<file path="src/rtl/shift_seq_ctrl.sv">
// Load/shift sequencer: accepts one word per handshake, pulses ld, then issues
// WIDTH sh pulses spaced div+1 clocks apart and returns the shifted-in word.
module shift_seq_ctrl #(
  parameter int WIDTH = 8,
  parameter int DIV_W = 8,
  parameter int CNT_W = 4
) (
  input  logic             clk,
  input  logic             rst_n,
  input  logic             start_valid,
  output logic             start_ready,
  input  logic [WIDTH-1:0] tx_data,
  input  logic [DIV_W-1:0] div,
  input  logic             abort,
  output logic [WIDTH-1:0] pin,
  output logic             ld,
  output logic             sh,
  input  logic [WIDTH-1:0] pout_in,
  output logic [WIDTH-1:0] rx_data,
  output logic             rx_valid,
  output logic             busy,
  output logic [CNT_W-1:0] bit_cnt
);

  typedef enum logic [2:0] {IDLE, LOAD, WAIT, SHIFT, DONE} state_t;

  localparam logic [CNT_W-1:0] LAST_BIT = CNT_W'(WIDTH - 1);

  state_t           state;
  logic [DIV_W-1:0] div_lat;
  logic [DIV_W-1:0] div_cnt;

  // Strobes come straight off the state register so they are glitch-free and
  // drop the instant reset forces IDLE.
  assign ld          = (state == LOAD);
  assign sh          = (state == SHIFT);
  assign busy        = (state != IDLE);
  assign start_ready = (state == IDLE) && !abort;

  always_ff @(posedge clk or negedge rst_n) begin
    if (!rst_n) begin
      state    <= IDLE;
      pin      <= '0;
      rx_data  <= '0;
      rx_valid <= 1'b0;
      bit_cnt  <= '0;
      div_lat  <= '0;
      div_cnt  <= '0;
    end else begin
      rx_valid <= 1'b0;
      case (state)
        IDLE: begin
          if (start_valid && start_ready) begin
            pin     <= tx_data;
            div_lat <= div;
            bit_cnt <= '0;
            state   <= LOAD;
          end
        end
        LOAD: begin
          if (abort)                state <= IDLE;
          else if (div_lat == '0)   state <= SHIFT;
          else begin
            div_cnt <= div_lat - DIV_W'(1);
            state   <= WAIT;
          end
        end
        WAIT: begin
          if (abort)                state <= IDLE;
          else if (div_cnt == '0)   state <= SHIFT;
          else                      div_cnt <= div_cnt - DIV_W'(1);
        end
        SHIFT: begin
          // The pulse has already gone out this cycle, so it is counted even on abort.
          bit_cnt <= bit_cnt + CNT_W'(1);
          if (abort)                   state <= IDLE;
          else if (bit_cnt == LAST_BIT) state <= DONE;
          else if (div_lat == '0)      state <= SHIFT;
          else begin
            div_cnt <= div_lat - DIV_W'(1);
            state   <= WAIT;
          end
        end
        DONE: begin
          state <= IDLE;
          if (!abort) begin
            rx_data  <= pout_in;
            rx_valid <= 1'b1;
          end
        end
        default: state <= IDLE;
      endcase
    end
  end

endmodule
</file>
<file path="config.mk">
export PLATFORM = ihp-sg13g2
export DESIGN_NAME = shift_seq_ctrl
export DESIGN_NICKNAME = d
export VERILOG_FILES = /design/src/rtl/shift_seq_ctrl.sv
export SDC_FILE = /design/constraint.sdc
export NUM_CORES = 1
export LEC_CHECK = 0
export BUFFER_PORTS_ARGS = -buffer_cell sg13g2_buf_2
export CAP_MARGIN = 20
export CORE_MARGIN = 18
export CORE_UTILIZATION = 45
export CTS_CLUSTER_SIZE = 8
export DETAILED_ROUTE_END_ITERATION = 10
export PLACE_DENSITY = 0.79
export SLEW_MARGIN = 5
export SYNTH_ARGS = -nofsm -noshare
export SYNTH_HDL_FRONTEND = slang
export SYNTH_SLANG_ARGS = --single-unit
</file>
<file path="constraint.sdc">
create_clock -name clk -period 2 [get_ports clk]
set_input_delay 0.2 -clock clk [delete_from_list [all_inputs] [get_ports clk]]
set_output_delay 0.2 -clock clk [all_outputs]
set_load 0.03 [all_outputs]
</file>
==> impl_metrics.json, run 1 <==
{
  "path_max_fanout": 8,
  "fin_nets": 283,
  "std_cell_rows": 23,
  "grt_max_degree": 9,
  "cts_max_path_buffers": 2,
  "dieArea_um2": 15720,
  "grt_pass1_wl_mm": 10.26,
  "ys.warnings.count": 1,
  "cts-root-buf": "buf_4",
  "r2r-end": "div_cnt[4]",
  "critPathMaxStageDelay_ns": 0.20,
  "synthesis.area_um2": 3594,
  "syn_inst": 186,
  "ys_seq_elements": 40,
  "routedWlPerCell_um": 25.06,
  "portBuffers": 52,
  "tapCellCount": 0,
  "seq_area_frac_synth": 0.5452,
  "synthesis.nets": 214,
  "rr_worst_depth": 7,
  "hpwlAfterDp_mm": 5.087,
  "viasPerCell": 6.138,
  "reg2reg_from": "state[0]",
  "leakagePower_nw": 241.5,
  "dr.pass1.iters": 4,
  "clock-sinks": 40,
  "finalHoldViolCount": 0,
  "die_x_um": 125.4,
  "hold_ws_ns": 0.1674,
  "critical_path.endpoint_type": "register",
  "fmax_ghz": 0.7425,
  "fin_crit_ns": 1.347,
  "cp.arrival_ns": 1.46,
  "gr-total-overflow": 0,
  "syn_avg_cell_area_um2": 19.32,
  "cts_buffers": 9,
  "grt_pass1_vias": 1622,
  "synthTopCellsByArea": "dfrbpq_1, mux2_1, o21ai_1",
  "cts_hold_buffers": 0,
  "die_h_um": 125.4,
  "clkLatencyLatePin_ns": 0.22,
  "diodes": 0,
  "cts_resized": 0,
  "endpoint": "div_cnt[4]",
  "synth_most_common_cell": "dfrbpq_1",
  "cap_violations": 0,
  "peakVddDrop_mv": 6.084,
  "synth.distinct_cells": 30,
  "synthFlopType": "dfrbpq_1",
  "area_delta_synth_final_pct": 17.16,
  "antenna_found_initial": 0,
  "yosysTopAreaCell": "dfrbpq_1",
  "finalCritPeriodShare": 0.6734,
  "drv_fanout": 0,
  "core_um2": 7720,
  "gp_congestion": 0.5231,
  "ant_nets": 0,
  "skew_ns": 0.005365,
  "cts_tree": "built",
  "drt_first_iter_violations": 86,
  "path_class": "register to register",
  "clkTransAtPathRegs_ns": 0.04,
  "crit_chain": "buf_1 > inv_1 > a21oi_1 > a221oi_1 > buf_1 > and2_2 > a21o_1",
  "vias": 1553,
  "yosysTopAreaCellShare": 0.5452,
  "worstPathRequired_ns": 2.11,
  "drive_gt1_frac": 0.2569,
  "h-tree-depth": 3,
  "status": "complete, no violations",
  "worstMarginPinSlew_ns": 0.3036,
  "slew_violations": 0,
  "cp-start-kind": "register",
  "totalPowerFinal_w": 0.002748,
  "path_common_cell": "buf_1",
  "power_density_nw_per_um2": 652.6,
  "crit_path_top_delay_cell": "dfrbpq_1",
  "cts_setup_buffers": 0,
  "min_path_type": "primary input to register",
  "r2r_slack_ns": 0.65,
  "rsz0062_at_grt": "no",
  "synth_common_cells": "dfrbpq_1, mux2_1, o21ai_1, a21oi_1",
  "wl_metal4_um": 98,
  "finalSetupViolations": 0,
  "worstSetupStartpoint": "state[0]",
  "totalWireLength_mm": 6.340,
  "track_usage": 0.05895,
  "fin_tns_setup_ns": 0,
  "slew_headroom": 0.8789,
  "drcViolationCount": 0,
  "ios": 53,
  "wl_metal2_mm": 3.679,
  "metal3_length_mm": 2.562,
  "initial_utilization": 0.4656
}
routing by layer:
metal | GRT usage | part of all wire
Metal2 | 0.1626 | 0.58
Metal3 | 0.08348 | 0.40
Metal4 | 0 | 0.015
Metal5 | 0 | 0
report_power, final:
part,switching (W),internal [W]
combinational,0.000418,0.000371
sequential,0.000170,0.00146
clock,0.000165,0.000165
total,0.000753,0.00200
cells by family after synthesis:
| logic type | after synthesis | synth area share |
|---|---|---|
| simple gates | 68 | 0.1797 |
| mux | 27 | 0.1368 |
| flops | 40 | 0.5452 |
| buf+inv | 14 | 0.03231 |
| compound gates | 33 | 0.08983 |
| xor+xnor | 4 | 0.01615 |
how the worst min path moves through the flow:
stage               cells past startpoint        from  slack (ns)    endpoint
finish                                  2  pout_in[5]        0.17  rx_data[5]
global placement                        1      pin[3]        0.31      pin[3]
global route                            2  pout_in[5]        0.15  rx_data[5]
floorplan                               1       abort        0.26    state[2]
CTS                                     2  pout_in[5]        0.16  rx_data[5]
detailed placement                      1  rx_data[7]        0.31  rx_data[7]
state kept, by name (all words and copies together), names as in the netlist:
register and count:
bit_cnt 4, rx_data 8, div_lat 8, div_cnt 8, state 3, pin 8
rx_valid 1
critical path: cells and delay by family (launching register included):
kind                   cells  cell delay [ns]
flip-flops                 1             0.20
buffers and inverters      3             0.47
AND/OR/NAND/NOR            1             0.16
AO/OA/AOI/OAI              3             0.40
cell type report:
class | instances | area [um2]
multi-input combinational | 132 | 1519
clock buffer | 9 | 130.6
fill | 425 | 3509
timing repair buffer | 64 | 558.8
inverter | 8 | 43.55
sequential | 40 | 1960
cells in the final DEF, fill, tap and decap left out:
master    count
buf_2        52
dfrbpq_1     40
mux2_1       26
o21ai_1      15
buf_1        12
a21oi_1      11
nand2_1      10
nand3_1      10
nand2b_1      9
buf_4         9
inv_1         8
nor2_1        7
nor3_1        6
nor4_1        5
and2_1        4
nand3b_1      4
a21o_1        4
a22oi_1       2
or4_1         2
or2_1         2
or3_1         2
xor2_1        2
xnor2_1       2
nand4_1       2
nor2b_1       1
nor3_2        1
nor2_2        1
mux2_2        1
and3_1        1
a221oi_1      1
and2_2        1
stage by stage:
stage / utilization / cells / cell area (um2) / worst slack [ns]
after global placement: 0.5286 / 244 / 4081 / 0.7371
final: 0.5455 / 253 / 4211 / 0.6533
after floorplan: - / 186 / 3594 / 0.6366
after detailed placement: 0.5286 / 244 / 4081 / 0.6802
after CTS: 0.5455 / 253 / 4211 / 0.6749
after global routing: 0.5455 / 253 / 4211 / 0.4999
Note: power is estimated with default switching activity, not from simulation.
==> run 2: changes to the inputs <==
==> constraint.sdc (replaced) <==
create_clock -name clk -period 1.25 [get_ports clk]
set_input_delay 0.125 -clock clk [delete_from_list [all_inputs] [get_ports clk]]
set_output_delay 0.125 -clock clk [all_outputs]
set_load 0.03 [all_outputs]
==> run 2 against run 1 <==
  * Global-route usage hardly changed
  * Clock-buffer cell count unchanged
  * First-iteration DRC count shrank 12%
  * Critical path type unchanged
  * Register-to-register slack got worse by 0.55 ns
  * Sequential power increased by 58%
  * Maximum frequency rose by 17%
  * Clock power rose by 57%
  * Setup slack lost 0.55 ns
  * Critical path depth down 1
==> impl_metrics.json, run 2 (synthesis gave the netlist of run 1 again) <==
{
  "peakVddDrop_mv": 11.36,
  "dp_worst_setup_slack_ns": 0.09521,
  "holdCritStartpoint": "pout_in[4]",
  "core_um2": 7720,
  "die_h_um": 125.4,
  "drv_fanout": 0,
  "worstPathRequired_ns": 1.34,
  "final_cell_mix": "buf_2, dfrbpq_1, mux2_1, buf_1, o21ai_1",
  "drive_gt1_frac": 0.2639,
  "tapCellCount": 0,
  "ant_nets": 0,
  "area_delta_synth_final_pct": 21.00,
  "cts_hold_buffers": 0,
  "final_common_cell": "buf_2",
  "clkLatencyLatePin_ns": 0.22,
  "slew_headroom": 0.8887,
  "cp-start-kind": "register",
  "antenna_found_initial": 0,
  "gr-total-overflow": 0,
  "clock-sinks": 40,
  "grt_pass1_vias": 1636,
  "fmax_ghz": 0.8716,
  "gp_congestion": 0.5374,
  "path_max_fanout": 5,
  "cts-root-buf": "buf_4",
  "portBuffers": 52,
  "power_density_nw_per_um2": 1021,
  "crit_path_top_delay_cell": "dfrbpq_1",
  "fin_tns_setup_ns": 0,
  "cts_max_path_buffers": 2,
  "dr.pass1.iters": 4,
  "finalWorstSetupSlack_ns": 0.1027,
  "finalCritPeriodShare": 0.9178,
  "vias": 1587,
  "leakagePower_nw": 236.3,
  "fillers": 422,
  "track_usage": 0.05876,
  "diodes": 0,
  "skew_ns": 0.002404,
  "finalSetupViolations": 0,
  "totalWireLength_mm": 6.397,
  "finalHoldViolCount": 0,
  "path_class": "register to register",
  "drcViolationCount": 0,
  "hpwlAfterDp_mm": 5.162,
  "cts_buffers": 9,
  "ff_latch_area_um2": 1961,
  "std_cell_rows": 23,
  "worstMarginPinSlew_ns": 0.2790,
  "multi_input_area_um2": 1533,
  "grt_max_degree": 9,
  "die_x_um": 125.4,
  "grt_pass1_wl_mm": 10.24,
  "h-tree-depth": 3,
  "status": "complete, no violations",
  "critical_path.endpoint_type": "register",
  "min_path_type": "primary input to register",
  "r2r-end": "div_cnt[6]",
  "cp.arrival_ns": 1.23,
  "path_common_cell": "nor3_1",
  "worst-path-buf-inv": 1,
  "cap_violations": 0,
  "dieArea_um2": 15720,
  "slew_violations": 0,
  "critPathMaxStageDelay_ns": 0.18,
  "clkTransAtPathRegs_ns": 0.04,
  "crit_chain": "nand3_1 > nor3_1 > buf_1 > a21oi_1 > and3_1 > nor3_1",
  "ios": 53,
  "reg2reg_from": "bit_cnt[2]",
  "fin_nets": 299,
  "path_delay_family": "simple AND/OR/NAND/NOR gates",
  "rsz0062_at_grt": "no",
  "initial_utilization": 0.4656,
  "cts_tree": "built",
  "drt_first_iter_violations": 76,
  "holdPathEnd": "rx_data[4]",
  "viasPerCell": 5.900,
  "hold_depth": 2,
  "rr_worst_depth": 6,
  "routedWlPerCell_um": 23.78,
  "r2r_slack_ns": 0.10,
  "fin_crit_ns": 1.147
}
==> run 2: changes by cell type in the layout (fill, tap and decap cells not counted) <==
cell	before	now
buf_1	12	25
buf_2	52	55
dfrbpq_1	40	39
dfrbpq_2	0	1
nand2_1	10	9
nand2_2	0	1
nor4_1	5	4
nor4_2	0	1
==> run 2: worst max-delay path by stage <==
stage                      end  slack [ns]        from  depth (start not counted)
floorplan           div_cnt[4]        0.08  bit_cnt[1]                          6
global placement    div_cnt[4]        0.13  div_lat[1]                          6
detailed placement  div_cnt[6]         0.1    state[1]                          6
CTS                         sh       0.007    state[1]                          5
global route          state[0]        0.01  div_cnt[1]                          5
finish              div_cnt[6]        0.10  bit_cnt[2]                          6
==> run 2: worst reg2reg max path: cells and delay by family, from the launching register on <==
kind                   cells  stage delay, ns
flip-flops                 1            0.18
AO/OA/AOI/OAI              1            0.16
buffers and inverters      1            0.14
AND/OR/NAND/NOR            4            0.53
==> run 2: layer usage <==
metal / GRT usage / routed length [um]
Metal5: 0 / 0
Metal4: 0 / 112
Metal3: 0.08213 / 2582
Metal2: 0.1635 / 3702
==> run 2: through the flow <==
stage	hold slack [ns]	total power, W	std cells	utilization	instance area [um2]
floorplan	0.1837	0.003499	186	-	3605
global placement	0.3074	0.003900	257	0.5427	4189
detailed placement	0.3087	0.003927	257	0.5427	4189
CTS	0.08189	0.004451	266	0.5596	4320
global route	0.06877	0.004686	269	0.5633	4349
finish	0.09407	0.004441	269	0.5633	4349
==> run 2: layout make-up <==
| cell class | instances | area share |
|---|---|---|
| flip-flops and latches | 40 | 0.4510 |
| multi-input cells | 132 | 0.3525 |
| repair buffers | 80 | 0.1564 |
| clock buffers | 9 | 0.03004 |
| inverters | 8 | 0.01001 |
==> run 2: what timing repair did <==
item / CTS / global route
setup buffers: 0 / 3
endpoints found under the setup margin: 0 / 6
gates resized for setup: 0 / 3
==> run 2: where the power goes <==
part	total, W	internal [W]	switching, W
combinational	0.00135	0.000639	0.000708
sequential	0.00258	0.00234	0.000238
clock	0.000518	0.000263	0.000255
total	0.00444	0.00324	0.00120
